<file path="src/rtl/quad_step_decoder.sv">
// ---------------------------------------------------------------------------
// quad_step_decoder
// Turns a raw asynchronous quadrature pair (qa/qb) into one-cycle inc/dec
// step pulses for the downstream up/down counter. The input pair is
// synchronized and glitch filtered, then the quadrature position is tracked.
// Partial edges are accumulated until a full step is reached. A transition
// where both bits change is flagged as illegal.
//
// Ports:
//   clk      in   clock, all state on the rising edge
//   rst      in   asynchronous active-high reset
//   qa, qb   in   raw quadrature phases (asynchronous)
//   en       in   0: keep tracking position but suppress inc/dec
//   clr_err  in   synchronous clear of err_cnt (wins over an increment)
//   inc      out  one-cycle pulse, one forward step
//   dec      out  one-cycle pulse, one reverse step
//   err      out  one-cycle pulse on an illegal double-bit transition
//   err_cnt  out  saturating count of illegal transitions
// ---------------------------------------------------------------------------
module quad_step_decoder #(
    parameter int unsigned SYNC_STAGES    = 2,
    parameter int unsigned FILT_LEN       = 4,
    parameter int unsigned EDGES_PER_STEP = 4
) (
    input  logic       clk,
    input  logic       rst,
    input  logic       qa,
    input  logic       qb,
    input  logic       en,
    input  logic       clr_err,
    output logic       inc,
    output logic       dec,
    output logic       err,
    output logic [7:0] err_cnt
);

    localparam int unsigned CNT_W = 4;
    localparam logic [CNT_W-1:0] FILT_MAX  = CNT_W'(FILT_LEN);
    localparam logic [CNT_W-1:0] FILT_LAST = CNT_W'(FILT_LEN - 1);
    // Step thresholds as 4-bit two's complement patterns (+E and -E).
    localparam logic signed [3:0] EPS_POS = 4'(EDGES_PER_STEP);
    localparam logic signed [3:0] EPS_NEG = 4'(16 - EDGES_PER_STEP);

    // Elaboration-time parameter range checks.
    generate
        if (SYNC_STAGES < 2 || SYNC_STAGES > 4) begin : g_bad_sync
            $error("quad_step_decoder: SYNC_STAGES must be 2..4");
        end
        if (FILT_LEN < 1 || FILT_LEN > 15) begin : g_bad_filt
            $error("quad_step_decoder: FILT_LEN must be 1..15");
        end
        if (EDGES_PER_STEP != 1 && EDGES_PER_STEP != 2 && EDGES_PER_STEP != 4) begin : g_bad_eps
            $error("quad_step_decoder: EDGES_PER_STEP must be 1, 2 or 4");
        end
    endgenerate

    typedef enum logic {
        ST_INIT  = 1'b0,
        ST_TRACK = 1'b1
    } state_t;

    logic [SYNC_STAGES-1:0] sync_a;
    logic [SYNC_STAGES-1:0] sync_b;
    logic [1:0]             sab;
    logic [1:0]             sab_q;
    logic                   sab_same;
    logic [CNT_W-1:0]       stab_cnt;
    logic                   fab_load;
    logic [1:0]             fab;
    logic                   fab_upd;

    state_t                 state;
    state_t                 state_nxt;
    logic [1:0]             ref_ab;
    logic [1:0]             ref_d;
    logic [1:0]             pos_delta;
    logic signed [2:0]      acc;
    logic signed [2:0]      acc_d;
    logic signed [3:0]      acc_sum;
    logic                   inc_d;
    logic                   dec_d;
    logic                   err_d;
    logic [7:0]             err_cnt_d;

    // Gray-code position of a quadrature value; forward order 00,01,11,10.
    function automatic logic [1:0] gray_pos(input logic [1:0] v);
        case (v)
            2'b00:   gray_pos = 2'd0;
            2'b01:   gray_pos = 2'd1;
            2'b11:   gray_pos = 2'd2;
            default: gray_pos = 2'd3;
        endcase
    endfunction

    // Synchronizer chains for the asynchronous phase inputs.
    always_ff @(posedge clk or posedge rst) begin
        if (rst) begin
            sync_a <= '0;
            sync_b <= '0;
        end else begin
            sync_a <= {sync_a[SYNC_STAGES-2:0], qa};
            sync_b <= {sync_b[SYNC_STAGES-2:0], qb};
        end
    end

    assign sab      = {sync_a[SYNC_STAGES-1], sync_b[SYNC_STAGES-1]};
    assign sab_same = (sab == sab_q);
    // Accept the value once it has survived the full stability window.
    assign fab_load = sab_same && (stab_cnt == FILT_LAST);

    // Glitch filter: stability counter and accepted value fab.
    always_ff @(posedge clk or posedge rst) begin
        if (rst) begin
            sab_q    <= '0;
            stab_cnt <= '0;
            fab      <= '0;
            fab_upd  <= 1'b0;
        end else begin
            sab_q <= sab;
            if (!sab_same) begin
                stab_cnt <= '0;
            end else if (stab_cnt != FILT_MAX) begin
                stab_cnt <= stab_cnt + CNT_W'(1);
            end
            if (fab_load) begin
                fab <= sab;
            end
            fab_upd <= fab_load;
        end
    end

    // Movement relative to the reference, modulo 4 (2 means both bits flipped).
    assign pos_delta = gray_pos(fab) - gray_pos(ref_ab);

    // FSM state register.
    always_ff @(posedge clk or posedge rst) begin
        if (rst) begin
            state <= ST_INIT;
        end else begin
            state <= state_nxt;
        end
    end

    // FSM next state: leave INIT on the first accepted value.
    always_comb begin
        state_nxt = state;
        if (state == ST_INIT && fab_upd) begin
            state_nxt = ST_TRACK;
        end
    end

    // FSM outputs: accumulator, step pulses and error bookkeeping.
    always_comb begin
        acc_d     = acc;
        ref_d     = ref_ab;
        inc_d     = 1'b0;
        dec_d     = 1'b0;
        err_d     = 1'b0;
        err_cnt_d = err_cnt;
        acc_sum   = {acc[2], acc};

        if (fab_upd) begin
            ref_d = fab;
            if (state == ST_TRACK) begin
                case (pos_delta)
                    2'd1: acc_sum = acc_sum + 4'sd1;
                    2'd3: acc_sum = acc_sum - 4'sd1;
                    2'd2: begin
                        err_d   = 1'b1;
                        acc_sum = '0;
                        if (err_cnt != 8'hFF) begin
                            err_cnt_d = err_cnt + 8'd1;
                        end
                    end
                    default: ;
                endcase
            end
        end

        if (acc_sum == EPS_POS) begin
            inc_d = 1'b1;
            acc_d = '0;
        end else if (acc_sum == EPS_NEG) begin
            dec_d = 1'b1;
            acc_d = '0;
        end else begin
            acc_d = acc_sum[2:0];
        end

        // Disabled: keep the accumulator empty so re-enabling starts clean.
        if (!en) begin
            acc_d = '0;
            inc_d = 1'b0;
            dec_d = 1'b0;
        end

        if (clr_err) begin
            err_cnt_d = '0;
        end
    end

    // Registered datapath and outputs.
    always_ff @(posedge clk or posedge rst) begin
        if (rst) begin
            ref_ab  <= '0;
            acc     <= '0;
            inc     <= 1'b0;
            dec     <= 1'b0;
            err     <= 1'b0;
            err_cnt <= '0;
        end else begin
            ref_ab  <= ref_d;
            acc     <= acc_d;
            inc     <= inc_d;
            dec     <= dec_d;
            err     <= err_d;
            err_cnt <= err_cnt_d;
        end
    end

endmodule

</file>
<file path="config.mk">
export PLATFORM = asap7
export DESIGN_NAME = quad_step_decoder
export DESIGN_NICKNAME = d
export VERILOG_FILES = /design/src/rtl/quad_step_decoder.sv
export SDC_FILE = /design/constraint.sdc
export NUM_CORES = 1
export LEC_CHECK = 0
export BUFFER_PORTS_ARGS = -buffer_cell BUFx2_ASAP7_75t_R
export CORE_UTILIZATION = 25
export CORNER = TC
export CTS_BUF_LIST = BUFx4_ASAP7_75t_R BUFx8_ASAP7_75t_R
export DETAILED_ROUTE_END_ITERATION = 16
export REMOVE_ABC_BUFFERS = 1
export SYNTH_ARGS = -nofsm -noshare
export SYNTH_HDL_FRONTEND = slang
export SYNTH_SLANG_ARGS = --single-unit
export TNS_END_PERCENT = 5
</file>
<file path="constraint.sdc">
# times in ps, capacitances in fF
create_clock -name clk -period 750 [get_ports clk]
set_input_delay 225 -clock clk [delete_from_list [all_inputs] [get_ports clk]]
set_output_delay 225 -clock clk [all_outputs]
set_load 5 [all_outputs]
</file>
<file path="asap7_excerpts/config.mk">
# Excerpt of asap7/config.mk
# The design's config.mk overrides what is set with ?=.
export DONT_USE_CELLS          = *x1p*_ASAP7* *xp*_ASAP7*
export DONT_USE_CELLS          += SDF* ICG*
export IO_PLACER_H             ?= M4
export IO_PLACER_V             ?= M5
export MIN_ROUTING_LAYER       ?= M2
export MIN_CLK_ROUTING_LAYER   ?= M4
export MAX_ROUTING_LAYER       ?= M7
</file>
<file path="asap7_excerpts/tech.lef">
# Excerpt of asap7/lef/asap7_tech_1x_201209.lef
LAYER M1
  TYPE ROUTING ;
  DIRECTION VERTICAL ;
  PITCH 0.036 ;
  WIDTH 0.018 ;
END M1
LAYER M2
  TYPE ROUTING ;
  DIRECTION HORIZONTAL ;
  WIDTH 0.018 ;
  PITCH 0.045 0.036 ;
END M2
LAYER M3
  TYPE ROUTING ;
  DIRECTION VERTICAL ;
  PITCH 0.036 ;
  WIDTH 0.018 ;
END M3
LAYER M4
  TYPE ROUTING ;
  DIRECTION HORIZONTAL ;
  PITCH 0.048 ;
  WIDTH 0.024 ;
END M4
LAYER M5
  TYPE ROUTING ;
  DIRECTION VERTICAL ;
  PITCH 0.048 ;
  WIDTH 0.024 ;
END M5
LAYER M6
  TYPE ROUTING ;
  DIRECTION HORIZONTAL ;
  PITCH 0.064 ;
  WIDTH 0.032 ;
END M6
LAYER M7
  TYPE ROUTING ;
  DIRECTION VERTICAL ;
  PITCH 0.064 ;
  WIDTH 0.032 ;
  TYPE ROUTING ;
  DIRECTION VERTICAL ;
END M7
# Excerpt of asap7/lef/asap7sc7p5t_28_R_1x_220121a.lef
SITE asap7sc7p5t
  CLASS CORE ;
  SIZE 0.054 BY 0.270 ;
END asap7sc7p5t
</file>
<file path="asap7_excerpts/setRC.tcl">
# Excerpt of asap7/setRC.tcl
# Resistance in kohm and capacitance in fF, per um of wire. Final timing uses extracted values instead.
set_layer_rc -layer M2 -resistance 4.62311E-02 -capacitance 1.84542E-01
set_layer_rc -layer M3 -resistance 3.63251E-02 -capacitance 1.53955E-01
set_layer_rc -layer M4 -resistance 2.03083E-02 -capacitance 1.89434E-01
set_layer_rc -layer M5 -resistance 1.93005E-02 -capacitance 1.71593E-01
set_layer_rc -layer M6 -resistance 1.18619E-02 -capacitance 1.76146E-01
set_layer_rc -layer M7 -resistance 1.25311E-02 -capacitance 1.47030E-01
set_wire_rc -signal -resistance 3.23151E-02 -capacitance 1.73323E-01
set_wire_rc -clock -resistance 5.13971E-02 -capacitance 1.44549E-01
</file>
<file path="asap7_excerpts/cells.lib">
/* Parts of the Liberty data used for synthesis and timing (excerpt, values as in the source).
   Cells: for some kinds of gate, the type with the most instances after synthesis (run 1). Some
   cells of the worst setup path after layout (run 1) are included. Some of that path's arcs have
   their delay table, with only the index points near the path's slews and loads. Units and nominal
   conditions, the same in each file, are given once. Everything else is left out. */
/* asap7/lib/NLDM/asap7sc7p5t_INVBUF_RVT_TT_nldm_220122.lib.gz */
library (asap7sc7p5t_INVBUF_RVT_TT_nldm_211120) {
  delay_model : table_lookup;
  capacitive_load_unit (1,ff);
  leakage_power_unit : "1pW";
  time_unit : "1ps";
  voltage_unit : "1V";
  nom_temperature : 25;
  nom_voltage : 0.7;
  operating_conditions (PVT_0P7V_25C) {
    process : 1;
    temperature : 25;
    voltage : 0.7;
  }
  lu_table_template (delay_template_7x7_x1) {
    variable_1 : input_net_transition;
    variable_2 : total_output_net_capacitance;
  }
  cell (BUFx2_ASAP7_75t_R) {
    area : 0.0729;
    pin (Y) {
      direction : output;
      function : "A";
      timing () {
        related_pin : "A";
        timing_sense : positive_unate;
        timing_type : combinational;
        cell_rise (delay_template_7x7_x1) {
          index_1 ("20, 40, 80");
          index_2 ("2.88, 5.76");
          values ( \
            "25.515, 31.5351", \
            "31.04, 37.1229", \
            "38.488, 44.615" \
          );
        }
      }
    }
    pin (A) {
      direction : input;
      capacitance : 0.534279;
    }
  }
  cell (INVx1_ASAP7_75t_R) {
    area : 0.04374;
    leakage_power () {
      value : 51.1588;
    }
    pin (Y) {
      direction : output;
      function : "!A";
      timing () {
        related_pin : "A";
        timing_sense : negative_unate;
        timing_type : combinational;
        cell_rise (delay_template_7x7_x1) {
          index_1 ("40, 80");
          index_2 ("1.44, 2.88, 5.76");
          values ( \
            "20.6986, 28.2361, 39.9619", \
            "28.1233, 38.7407, 54.3196" \
          );
        }
      }
    }
    pin (A) {
      direction : input;
      capacitance : 0.619928;
    }
  }
}
/* asap7/lib/NLDM/asap7sc7p5t_SEQ_RVT_TT_nldm_220123.lib */
library (asap7sc7p5t_SEQ_RVT_TT_nldm_220123) {
  lu_table_template (delay_template_7x7) {
    variable_1 : input_net_transition;
    variable_2 : total_output_net_capacitance;
  }
  cell (DFFASRHQNx1_ASAP7_75t_R) {
    area : 0.37908;
    leakage_power () {
      value : 288.555;
    }
    pin (QN) {
      direction : output;
      function : "IQN";
      timing () {
        related_pin : "CLK";
        timing_sense : non_unate;
        timing_type : rising_edge;
        cell_fall (delay_template_7x7) {
          index_1 ("5, 10, 20");
          index_2 ("1.44, 2.88, 5.76");
          values ( \
            "58.133, 67.2161, 80.6453", \
            "59.8579, 68.9454, 82.3745", \
            "63.2169, 72.3062, 85.7377" \
          );
        }
      }
    }
    pin (CLK) {
      direction : input;
      capacitance : 0.462899;
    }
    pin (D) {
      direction : input;
      capacitance : 0.561679;
    }
    pin (RESETN) {
      direction : input;
      capacitance : 0.73979;
    }
    pin (SETN) {
      direction : input;
      capacitance : 1.07945;
    }
    ff (IQN,IQNN) {
      clear : "!SETN";
      clocked_on : "CLK";
      next_state : "!D";
      preset : "!RESETN";
    }
  }
}
/* asap7/lib/NLDM/asap7sc7p5t_SIMPLE_RVT_TT_nldm_211120.lib.gz */
library (asap7sc7p5t_SIMPLE_RVT_TT_nldm_211120) {
  cell (AND2x2_ASAP7_75t_R) {
    area : 0.08748;
    leakage_power () {
      value : 149.786;
    }
    pin (Y) {
      direction : output;
      function : "(A * B)";
    }
    pin (A) {
      direction : input;
      capacitance : 0.483326;
    }
    pin (B) {
      direction : input;
      capacitance : 0.526322;
    }
  }
  cell (NAND2x1_ASAP7_75t_R) {
    area : 0.08748;
    leakage_power () {
      value : 91.2355;
    }
    pin (Y) {
      direction : output;
      function : "(!A) + (!B)";
    }
    pin (A) {
      direction : input;
      capacitance : 0.990183;
    }
    pin (B) {
      direction : input;
      capacitance : 0.990331;
    }
  }
}
</file>
# Word-level counts from Yosys, hierarchy flattened
# Cells that the tools add are included.
[totals]
mem_bits_ro = 0
word_cells = 65
latchBits = 0
memories = 0
out_inout_bits = 11
mem_bits_rw = 0
regBits = 30
[op_classes]
mul = 0
reduce_logical = 9
bitwise = 1
shift = 0
n_eq_ne = 14
mux = 23
order_cmp = 0
n_div = 0
add_sub_neg = 5
[op_table]
columns = ["operator", "n"]
rows = [
  ["$mux 8", 5],
  ["$mux 4", 4],
  ["$pmux 2 s3", 2],
  ["$pmux 4 s3", 1],
  ["$mux 3", 3],
  ["$add 8x1->8 const B", 1],
  ["$eq 2x2->1 const B", 4],
  ["$mux 1", 8],
  ["$ne 8x8->1 const B", 1],
  ["$reduce_bool 2->1", 4],
  ["$eq 2x1->1 const B", 3],
  ["$add 3x2->4 const B", 1],
  ["$add 4x1->4 const B", 1],
  ["$eq 4x2->1 const B", 1],
  ["$eq 4x3->1 const B", 1],
  ["$eq 4x4->1 const B", 1],
  ["$logic_not 2->1", 2],
  ["$ne 4x3->1 const B", 1],
  ["$reduce_and 4->1", 1],
  ["$sub 3x2->4 const B", 1],
  ["$eq 2x2->1", 1],
  ["$logic_and 1x1->1", 2],
  ["$ne 2x1->1 const B", 1],
  ["$sub 2x2->2", 1],
  ["$not 1->1", 1],
]

# Logic depth before layout (Yosys ltp)
# Gate-level depths: netlist (run 1).
[logic_depth]
depth_word = 11
mapped_depth = 6
ltp_nobuf = 5

# Least setup slack after synthesis (run 1)
# Ideal clock, no wire load.
[synth_timing]
kind = "register to output"
startpoint = "reg err_cnt[4]"
endpoint = "out err_cnt[4]"
arrival_time_ps = 118.0
required_time_ps = 525.0
path_stages_with_launch = 2
path_slack_ps = 407.0
path_buffers = 0
cell_sequence = "DFFASRHQNx1 > INVx1"
[synth_lines]
columns = ["element", "line", "source"]
rows = [
  ["start: declaration", "34", "output logic [7:0] err_cnt"],
  ["start signal: assignment", "217", "err_cnt <= err_cnt_d;"],
]
# No word-level cell between the ends.

# Worst setup path in the final report (run 1)
[layout_timing]
startpoint = "reg err_cnt[4]"
endpoint = "out err_cnt[4]"
# No word-level cell between the ends.

# Use of the excerpt's cells after synthesis (run 1)
[synth_cells_by_type]
columns = ["lib_cell", "n", "total_area_um2"]
rows = [
  ["DFFASRHQNx1", 30, 11.372],
  ["INVx1", 24, 1.050],
  ["NAND2x1", 10, 0.875],
  ["AND2x2", 8, 0.700],
  ["types not in the excerpt (28)", 71, 8.456],
  ["total", 143, 22.453],
]

# Worst setup path after layout (run 1), arc by arc
# Loads are pin plus wire capacitance. Wire resistance can move a delay away from a plain table lookup.
[layout_path_start]
kind = "register to output"
launch_clk_at_ps = 52.5
[layout_path_arcs]
columns = ["lib_cell", "pins", "edges", "input_wire_delay_ps", "in_slew_ps", "load_fF", "arc_delay_ps"]
rows = [
  ["DFFASRHQNx1", "CLK -> QN", "rise -> fall", 0.0, 18.1, 4.56, 79.3],
  ["INVx1", "A -> Y", "fall -> rise", 0.1, 51.5, 2.91, 31.3],
  ["BUFx2", "A -> Y", "rise -> rise", 0.2, 37.4, 5.15, 34.8],
]
[layout_capture]
arrival_time_ps = 198.8
required_time_ps = 525.0
path_slack_ps = 326.2

==> impl_metrics.ini, run 1 <==
[run_status]
status = finished clean

[place]
dp_hpwl_um = 254
placed_area_um2 = 26.6
routabilityCongestion = 0.506
port_buffers = 16

[floorplanning]
initial_core_util_pct = 25.9
die_x_um = 11.5
io_pins = 17
die_y_um = 11.5
core_area_um2 = 86.8
die_area_um2 = 132
core.rowCount = 34

[synth]
seq_area_frac_synth_pct = 50.6
ys_types = 32
synth.area.top_cells = DFFASRHQNx1 51%, XNOR2x2 5.0%, INVx1 4.7%
synth_ff_type = DFFASRHQNx1
synthMostInstantiatedCell = DFFASRHQNx1
ys_seq_elements = 30
netlist_area_um2 = 22.5
synth_largest_area_cell = DFFASRHQNx1
async_flop_share_pct = 100
synth_cells = 143
synth_top_cells_by_count = 30 x DFFASRHQNx1, 24 x INVx1, 10 x NAND2x1
synth.top_cell.area_share_pct = 50.6
yosys_warnings = 1
syn_avg_cell_area_um2 = 0.157

[worst_hold_path]
hp-class = reg -> reg

[power]
p_leak_nw = 17.8
p_per_area_nw_per_um2 = 3580
power.switching_mw = 0.0329
swShare_pct = 33.6
irDropWorstVdd_uv = 683
design_power_total_mw = 0.0979
power_frac_seq_pct = 38.9
p_comb_share_pct = 29.2
p_int_mw = 0.0649
clock_power_share_pct = 31.9

[route]
wl_m2_um = 141
routed_wirelength_um = 323
drt_first_pass_iters = 2
drc = 0
post_drt_wl_per_cell_um = 1.24
ant_nets = 0
vias = 1357
vias_per_cell = 5.22
dr_wl_m3_um = 157
drt_iter0_drc = 19
routed.top_layer = M5
m4_length_um = 16

[final_layout]
finish.instance_area_um2 = 27.3
antennaDiodeCount = 0
final_nets = 199
syn_to_final_growth_pct = 21.7
drive_gt1_share_pct = 29.7
fillers = 413

[sta]
hold_viol_final = 0
maxSlewHeadroom_pct = 22.3
fin_worst_skew_ps = 2.49
max_freq_mhz = 2360
finalCriticalPeriod_ps = 424
min_period_over_period_pct = 56.5
rsz0062_at_grt = false
setup_tns_ps = 0
worst_pin_slew_ps = 249
setup_viol = 0
drv_slew = 0

[setup_path]
worstPathMaxFanout = 6
critical_path_class = reg -> out
r2r_slack_ps = 472
crit_required_ps = 525
critPathLaunchType = flip-flop
cp.arrival_ps = 199
end_kind = primary output

[clock_tree]
cts.sinks = 30
root_buffer = BUFx4
cts-resized-gates = 0
htree_levels = 2
clk_pin_slew_ps = 18
numCtsBuffers = 5
cts.path.max_buffers = 2
tritoncts = built
postCtsSetupBuffers = 0
clk_latency_ps = 53
cts.hold.buffers_added = 0

[global_route]
gr-usage-all-layers_pct = 3.28
grt_pass1_wl_um = 583
overflow = 0
grt_max_degree = 31
grt_pass1_vias = 1361

[run]
maxCapViolCount = 0
[logic make-up (layout without fill, tap and decap cells)]
family / count (synthesis) / in the layout / share of synthesized area [%]
AOI/OAI and AO/OA: 27 / 27 / 15.1
xor gates and xnor gates: 13 / 13 / 9.42
buffers and inverters: 26 / 46 / 5.71
DFF: 30 / 30 / 50.6
other: 1 / 30 / 0.195
and+or+nand+nor: 46 / 46 / 19.0
[worst max-delay path, stage by stage, from the launching register on]
cell	delay (ps)
DFFASRHQNx1	79
INVx1	31
BUFx2	35
[placed cells by master, fill, tap and decap left out, drive strengths merged]
cell type,synthesis,layout
AND4,1,1
OR4,4,4
NOR3,1,1
OR2,2,2
OR5,1,1
AOI211,3,3
NAND2,10,10
AND5,1,1
XNOR2,9,9
OA211,3,3
OA31,1,1
OR3,5,5
INV,24,24
DFFASRHQN,30,30
AO21,4,4
NOR2,6,6
AND3,7,7
OA21,6,6
TIEHI,1,30
AO22,1,1
AOI221,1,1
AND2,8,8
AOI21,4,4
BUF,2,22
OAI22,1,1
XOR2,4,4
OAI21,3,3
[stage by stage]
stage,worst slack [ps],util [%],hold slack (ps),instances
after global routing,318,31.5,48.6,260
after detailed placement,385,30.7,48.6,254
after floorplan,407,-,46.6,170
after global placement,389,30.7,47.7,254
after CTS,326,31.5,47.0,260
final,326,31.5,46.3,260
[sequential cells by signal, summed over array words and instances, names as in the netlist]
| name | cells |
|---|---|
| dec | 1 |
| err | 1 |
| err_cnt | 8 |
| inc | 1 |
| fab | 2 |
| stab_cnt | 4 |
| sync_a | 2 |
| sab_q | 2 |
| acc | 3 |
| ref_ab | 2 |
| state | 1 |
| sync_b | 2 |
| fab_upd | 1 |
[final cells by class]
cell class                 count  area, um^2  area share [%]
tie                           30        1.31            4.80
tap                           68        1.98            7.26
clock buffer                   6       0.685            2.51
sequential                    30        11.4            41.6
inverter                      24        1.05            3.84
timing repair buffer          16        1.17            4.27
multi-input combinational     86        9.75            35.7
[per-layer routing]
layer | up-vias | track usage [%]
M7 | - | 0
M6 | 0 | 0
M5 | 0 | 0.871
M4 | 14 | 1.53
M3 | 32 | 6.18
M2 | 778 | 7.51
M1 | 533 | -
[power by group through the flow]
stage / clock (mW) / combinational, mW / sequential [mW]
after floorplan: 0 / 0.0265 / 0.0385
after global placement: 0 / 0.0285 / 0.0390
after detailed placement: 0 / 0.0287 / 0.0389
after CTS: 0.0320 / 0.0287 / 0.0381
after global routing: 0.0336 / 0.0301 / 0.0383
final: 0.0312 / 0.0286 / 0.0380
[worst paths after layout]
check                                  startpoint                     end  cells past startpoint
min                           sync_b[0]$_DFF_PP0_     sync_b[1]$_DFF_PP0_                      1
min reg2reg                   sync_b[0]$_DFF_PP0_     sync_b[1]$_DFF_PP0_                      1
max reg2reg                 ref_ab[1]$_DFFE_PP0P_  err_cnt[6]$_DFFE_PP0P_                      5
max in group asynchronous                     rst        acc[0]$_DFF_PP0_                      2
max                        err_cnt[4]$_DFFE_PP0P_              err_cnt[4]                      2
min in group asynchronous                     rst     sync_a[0]$_DFF_PP0_                      2
No activity file was read; power rests on OpenSTA's default activity.
==> run 2: changes to the inputs <==
--- a/config.mk
+++ b/config.mk
@@ -5,6 +5,7 @@
 export SDC_FILE = /design/constraint.sdc
 export NUM_CORES = 1
 export LEC_CHECK = 0
+export ABC_AREA = 1
 export BUFFER_PORTS_ARGS = -buffer_cell BUFx2_ASAP7_75t_R
 export CORE_UTILIZATION = 25
 export CORNER = TC
==> constraint.sdc (replaced) <==
# times in ps, capacitances in fF
create_clock -name clk -period 390 [get_ports clk]
set_input_delay 117 -clock clk [delete_from_list [all_inputs] [get_ports clk]]
set_output_delay 117 -clock clk [all_outputs]
set_load 5 [all_outputs]
==> impl_metrics.ini, run 2 <==
[run_status]
status = finished clean

[synth]
synth_largest_area_cell = DFFASRHQNx1
syn_avg_cell_area_um2 = 0.135
synth_top_cells_by_count = 39 x INVx1, 30 x DFFASRHQNx1, 16 x NOR2x1
ys_types = 28
synth_cells = 193
synth.area.top_cells = DFFASRHQNx1 44%, INVx1 6.5%, NOR2x1 5.4%
synth_ff_type = DFFASRHQNx1
synthMostInstantiatedCell = INVx1
yosys_warnings = 1
synth.top_cell.area_share_pct = 43.6
netlist_area_um2 = 26.1
ys_seq_elements = 30
seq_area_frac_synth_pct = 43.6
async_flop_share_pct = 100

[global_route]
gr-usage-all-layers_pct = 3.44
overflow = 0
grt_pass1_wl_um = 679
grt_max_degree = 31
grt_pass1_vias = 1553

[sta]
hold_viol_final = 0
rsz0062_at_grt = false
setup_ws_ps = 31.3
max_freq_mhz = 2790
finalCriticalPeriod_ps = 359
setup_tns_ps = 0
setup_viol = 0
worst_pin_slew_ps = 94.6
fin_worst_skew_ps = 3.27
min_period_over_period_pct = 92.0
drv_slew = 0
maxSlewHeadroom_pct = 70.4

[power]
p_per_area_nw_per_um2 = 4700
p_leak_nw = 23.4
irDropWorstVdd_uv = 1470

[clock_tree]
clk_latency_ps = 54
cts.sinks = 30
numCtsBuffers = 5
htree_levels = 2
cts.hold.buffers_added = 0
postCtsSetupBuffers = 0
cts-resized-gates = 0
cts.path.max_buffers = 2
tritoncts = built
clk_pin_slew_ps = 20
root_buffer = BUFx4

[place]
dp_hpwl_um = 300
port_buffers = 16
routabilityCongestion = 0.537
dp_cells = 311
pre_cts_ws_ps = 30.5
placed_area_um2 = 30.5

[final_layout]
finish.instance_area_um2 = 31.3
final_cell_mix = 39 x INVx1, 30 x DFFASRHQNx1, 30 x TIEHIx1
top_register = err_cnt
antennaDiodeCount = 0
syn_to_final_growth_pct = 20.1
final_common_cell = INVx1
layout.cells.non_filler = 319
final_nets = 250
largest_reg_flops = 8
drive_gt1_share_pct = 25.3
reg.largest.list = err_cnt x8, stab_cnt x4, acc x3

[worst_hold_path]
hp-class = reg -> reg

[route]
vias_per_cell = 5.09
routed_wirelength_um = 383
drt_iter0_drc = 39
drc = 0
m4_length_um = 26
dr_wl_m3_um = 186
wl_m2_um = 162
post_drt_wl_per_cell_um = 1.20
ant_nets = 0
vias = 1625
drt_first_pass_iters = 3

[setup_path]
crit_slowest_cell = DFFASRHQNx1
cp.arrival_ps = 396
critPathLaunchType = flip-flop
critical_path_class = reg -> reg
cp_common_cell = NAND2x2
crit_chain = BUFx3 > NOR2x1 > OAI21x1 > NAND2x1 > XOR2x2 > NOR2x2 > NAND2x2 > AOI21x1 > INVx4 > NAND2x2 > NAND2x1 > NAND2x2
critPathMaxStageDelay_ps = 81
worstPathMaxFanout = 8
worst-path-buf-inv = 2
critical-path-top-delay-family = simple AND/OR/NAND/NOR gates
end_kind = flip-flop
crit_required_ps = 427

[floorplanning]
die_area_um2 = 149
io_pins = 17
core_area_um2 = 101
initial_core_util_pct = 25.7
die_y_um = 12.2
core.rowCount = 37
die_x_um = 12.2

[run]
maxCapViolCount = 0
-- run 2: cell types whose count changed after synthesis, sizes merged, moves of 3 or more --
| cell | delta |
|---|---|
| AND2 | +3 |
| AND3 | +5 |
| AO21 | +9 |
| INV | +17 |
| NAND2 | +12 |
| NAND3 | +3 |
| NOR2 | +11 |
| OAI21 | +7 |
| OR4 | -4 |
| XNOR2 | -7 |
| XOR2 | +3 |
-- run 2: final cells by class --
cell class / instances / area (um^2)
Fill cell: 493 / 70.1
Multi-Input combinational cell: 117 / 12.4
Sequential cell: 30 / 11.4
Tap cell: 74 / 2.16
Inverter: 41 / 1.85
Timing Repair Buffer: 19 / 1.43
Tie cell: 30 / 1.31
Clock buffer: 6 / 0.685
Clock inverter: 2 / 0.146
-- run 2: power by group --
part           internal, mW  switching, mW
clock network        0.0335         0.0333
logic               0.00698         0.0136
registers            0.0574        0.00262
total                0.0979         0.0495
-- run 2: through the flow --
step	hold slack (ps)	power (mW)	util, %
finish	47.3	0.147	30.9
global route	49.1	0.153	30.9
CTS	48.0	0.149	30.9
detailed placement	48.2	0.0824	30.1
global placement	47.1	0.0823	30.1
floorplan	46.6	0.0790	-
-- run 2: cells by family (layout without fill, tap and decap cells) --
family | after synthesis | after routing | synth area share (%)
simple gates | 73 | 73 | 27.7
other cells | 1 | 30 | 0.168
compound gates | 35 | 35 | 14.2
flops | 30 | 30 | 43.6
buf+inv | 45 | 68 | 8.78
xor+xnor | 9 | 9 | 5.59
-- run 2: layer usage --
| metal | vias to the layer above | global-route usage, % | share of wire (%) |
|---|---|---|---|
| M1 | 662 | - | - |
| M6 | 0 | 0 | 0 |
| M3 | 48 | 6.72 | 49 |
| M2 | 903 | 7.75 | 42 |
| M4 | 12 | 1.42 | 6.8 |
| M5 | 0 | 0.940 | 2.1 |
| M7 | - | 0 | 0 |
-- run 2: worst reg2reg max path, delay by kind of cell (launching register included) --
family / cells / stage delay (ps)
buffers and inverters: 2 / 53
AO/OA/AOI/OAI: 2 / 60
AND/OR/NAND/NOR: 7 / 115
flip-flops: 1 / 81
XOR/XNOR: 1 / 35
-- run 2: path summary, 6_finish.rpt --
path,startpoint,to,slack (ps),cells after the start
worst max-delay path,ref_ab[1]$_DFFE_PP0P_,err_cnt[4]$_DFFE_PP0P_,31,12
worst min-delay path,sync_b[0]$_DFF_PP0_,sync_b[1]$_DFF_PP0_,47,1
worst max register to register,ref_ab[1]$_DFFE_PP0P_,err_cnt[4]$_DFFE_PP0P_,31,12
worst min register to register,sync_b[0]$_DFF_PP0_,sync_b[1]$_DFF_PP0_,47,1
max in group asynchronous,rst,acc[1]$_DFF_PP0_,269,3
min in group asynchronous,rst,sync_b[0]$_DFF_PP0_,94,3
==> run 3: changes to the inputs <==
==> constraint.sdc (replaced) <==
# times in ps, capacitances in fF
create_clock -name clk -period 440 [get_ports clk]
set_input_delay 132 -clock clk [delete_from_list [all_inputs] [get_ports clk]]
set_output_delay 132 -clock clk [all_outputs]
set_load 5 [all_outputs]
==> impl_metrics.ini, run 3 (synthesis gave the netlist of run 2 again) <==
[floorplanning]
die_x_um = 12.2
io_pins = 17
die_area_um2 = 149
core_area_um2 = 101
initial_core_util_pct = 25.7
die_y_um = 12.2
core.rowCount = 37

[clock_tree]
cts.hold.buffers_added = 0
htree_levels = 2
tritoncts = built
cts.sinks = 30
clk_pin_slew_ps = 20
cts-resized-gates = 0
numCtsBuffers = 5
root_buffer = BUFx4
cts.path.max_buffers = 2
postCtsSetupBuffers = 0
clk_latency_ps = 54

[route]
wl_m2_um = 158
routed_wirelength_um = 391
drt_first_pass_iters = 2
drc = 0
post_drt_wl_per_cell_um = 1.23
vias = 1654
m4_length_um = 30
ant_nets = 0
drt_iter0_drc = 23
dr_wl_m3_um = 193
vias_per_cell = 5.22

[sta]
setup_tns_ps = 0
worst_pin_slew_ps = 96.0
min_period_over_period_pct = 85.7
fin_worst_skew_ps = 3.30
setup_viol = 0
finalCriticalPeriod_ps = 377
hold_viol_final = 0
rsz0062_at_grt = false
maxSlewHeadroom_pct = 70.0
drv_slew = 0
max_freq_mhz = 2650

[place]
dp_hpwl_um = 297
routabilityCongestion = 0.532
dp_cells = 309
port_buffers = 16

[final_layout]
top_register = err_cnt
syn_to_final_growth_pct = 19.5
seqCellArea_um2 = 11.4
multiInputGateArea_um2 = 12.4
drive_gt1_share_pct = 24.7
fillers = 480
layout.cells.non_filler = 317
largest_reg_flops = 8
reg.largest.list = err_cnt x8, stab_cnt x4, acc x3
final_nets = 248
antennaDiodeCount = 0
final_cell_mix = 39 x INVx1, 30 x DFFASRHQNx1, 30 x TIEHIx1
final_common_cell = INVx1

[power]
p_comb_share_pct = 13.9
power_frac_seq_pct = 40.6
p_int_mw = 0.0869
p_per_area_nw_per_um2 = 4200
swShare_pct = 33.6
clock_power_share_pct = 45.4
power.switching_mw = 0.0441
p_leak_nw = 23.0
irDropWorstVdd_uv = 1060

[run_status]
status = finished clean

[global_route]
grt_max_degree = 31
overflow = 0
grt_pass1_wl_um = 669
grt_pass1_vias = 1573
gr-usage-all-layers_pct = 3.39

[setup_path]
cp_common_cell = NAND2x2
crit_chain = XOR2x1 > NAND2x2 > NAND2x1 > XOR2x2 > NOR2x2 > NAND2x2 > AOI21x1 > INVx4 > NAND2x2 > NAND2x1 > NAND2x2
cp.arrival_ps = 414
crit_required_ps = 477
critical_path_class = reg -> reg
end_kind = flip-flop
critPathMaxStageDelay_ps = 96
critPathLaunchType = flip-flop
worstPathMaxFanout = 8
crit_slowest_cell = DFFASRHQNx1

[run]
maxCapViolCount = 0

[worst_hold_path]
hp-class = reg -> reg
-- run 3: cell types whose count changed in the layout (fill, tap and decap cells not counted) --
| cell | change |
|---|---|
| INVx4 | -1 |
| INVx3 | +2 |
| INVx2 | -1 |
| BUFx3 | -2 |
-- run 3: power by group through the flow --
stage               combinational [mW]  sequential (mW)  clock, mW
CTS                             0.0183           0.0533     0.0609
finish                          0.0182           0.0532     0.0595
floorplan                       0.0156           0.0545          0
global route                    0.0194           0.0534     0.0632
global placement                0.0182           0.0547          0
detailed placement              0.0183           0.0547          0
-- run 3: cell type report --
type                            count  area share [%]
Tap cell                           74            6.93
Clock buffer                        6            2.20
Multi-Input combinational cell    117            39.7
Clock inverter                      2           0.468
Timing Repair Buffer               17            4.02
Inverter                           41            5.94
Sequential cell                    30            36.5
Tie cell                           30            4.21
-- run 3: path summary, 6_finish.rpt --
path,slack (ps),endpoint,start,cells after the start
worst max-delay path,63,err_cnt[5]$_DFFE_PP0P_,ref_ab[1]$_DFFE_PP0P_,11
worst min-delay path,47,sync_b[1]$_DFF_PP0_,sync_b[0]$_DFF_PP0_,1
worst max register to register,63,err_cnt[5]$_DFFE_PP0P_,ref_ab[1]$_DFFE_PP0P_,11
worst min register to register,47,sync_b[1]$_DFF_PP0_,sync_b[0]$_DFF_PP0_,1
max in group asynchronous,303,err_cnt[5]$_DFFE_PP0P_,rst,3
min in group asynchronous,107,sync_b[0]$_DFF_PP0_,rst,3
-- run 3: worst max-delay path, delay by kind of cell (launching register included) --
kind                   cells  cell delay (ps)
flip-flops                 1               96
AND/OR/NAND/NOR            7              119
buffers and inverters      1               17
XOR/XNOR                   2               81
AO/OA/AOI/OAI              1               44
-- run 3: through the flow --
step	worst slack (ps)	area, um^2	utilization, %	hold WS [ps]	total power [mW]
floorplan	87.0	26.9	-	46.6	0.0701
global route	47.9	31.2	30.7	48.6	0.136
finish	62.7	31.2	30.7	46.6	0.131
detailed placement	63.7	30.3	29.9	47.5	0.0730
global placement	71.7	30.3	29.9	47.0	0.0729
CTS	62.6	31.2	30.7	46.9	0.132
-- run 3: layer usage --
| metal | vias up | share of wire (%) | GRT usage (%) |
|---|---|---|---|
| M7 | - | 0 | 0 |
| M6 | 0 | 0 | 0 |
| M5 | 0 | 2.0 | 0.884 |
| M4 | 16 | 7.7 | 1.55 |
| M3 | 54 | 49 | 6.85 |
| M2 | 926 | 40 | 7.26 |
| M1 | 658 | - | - |
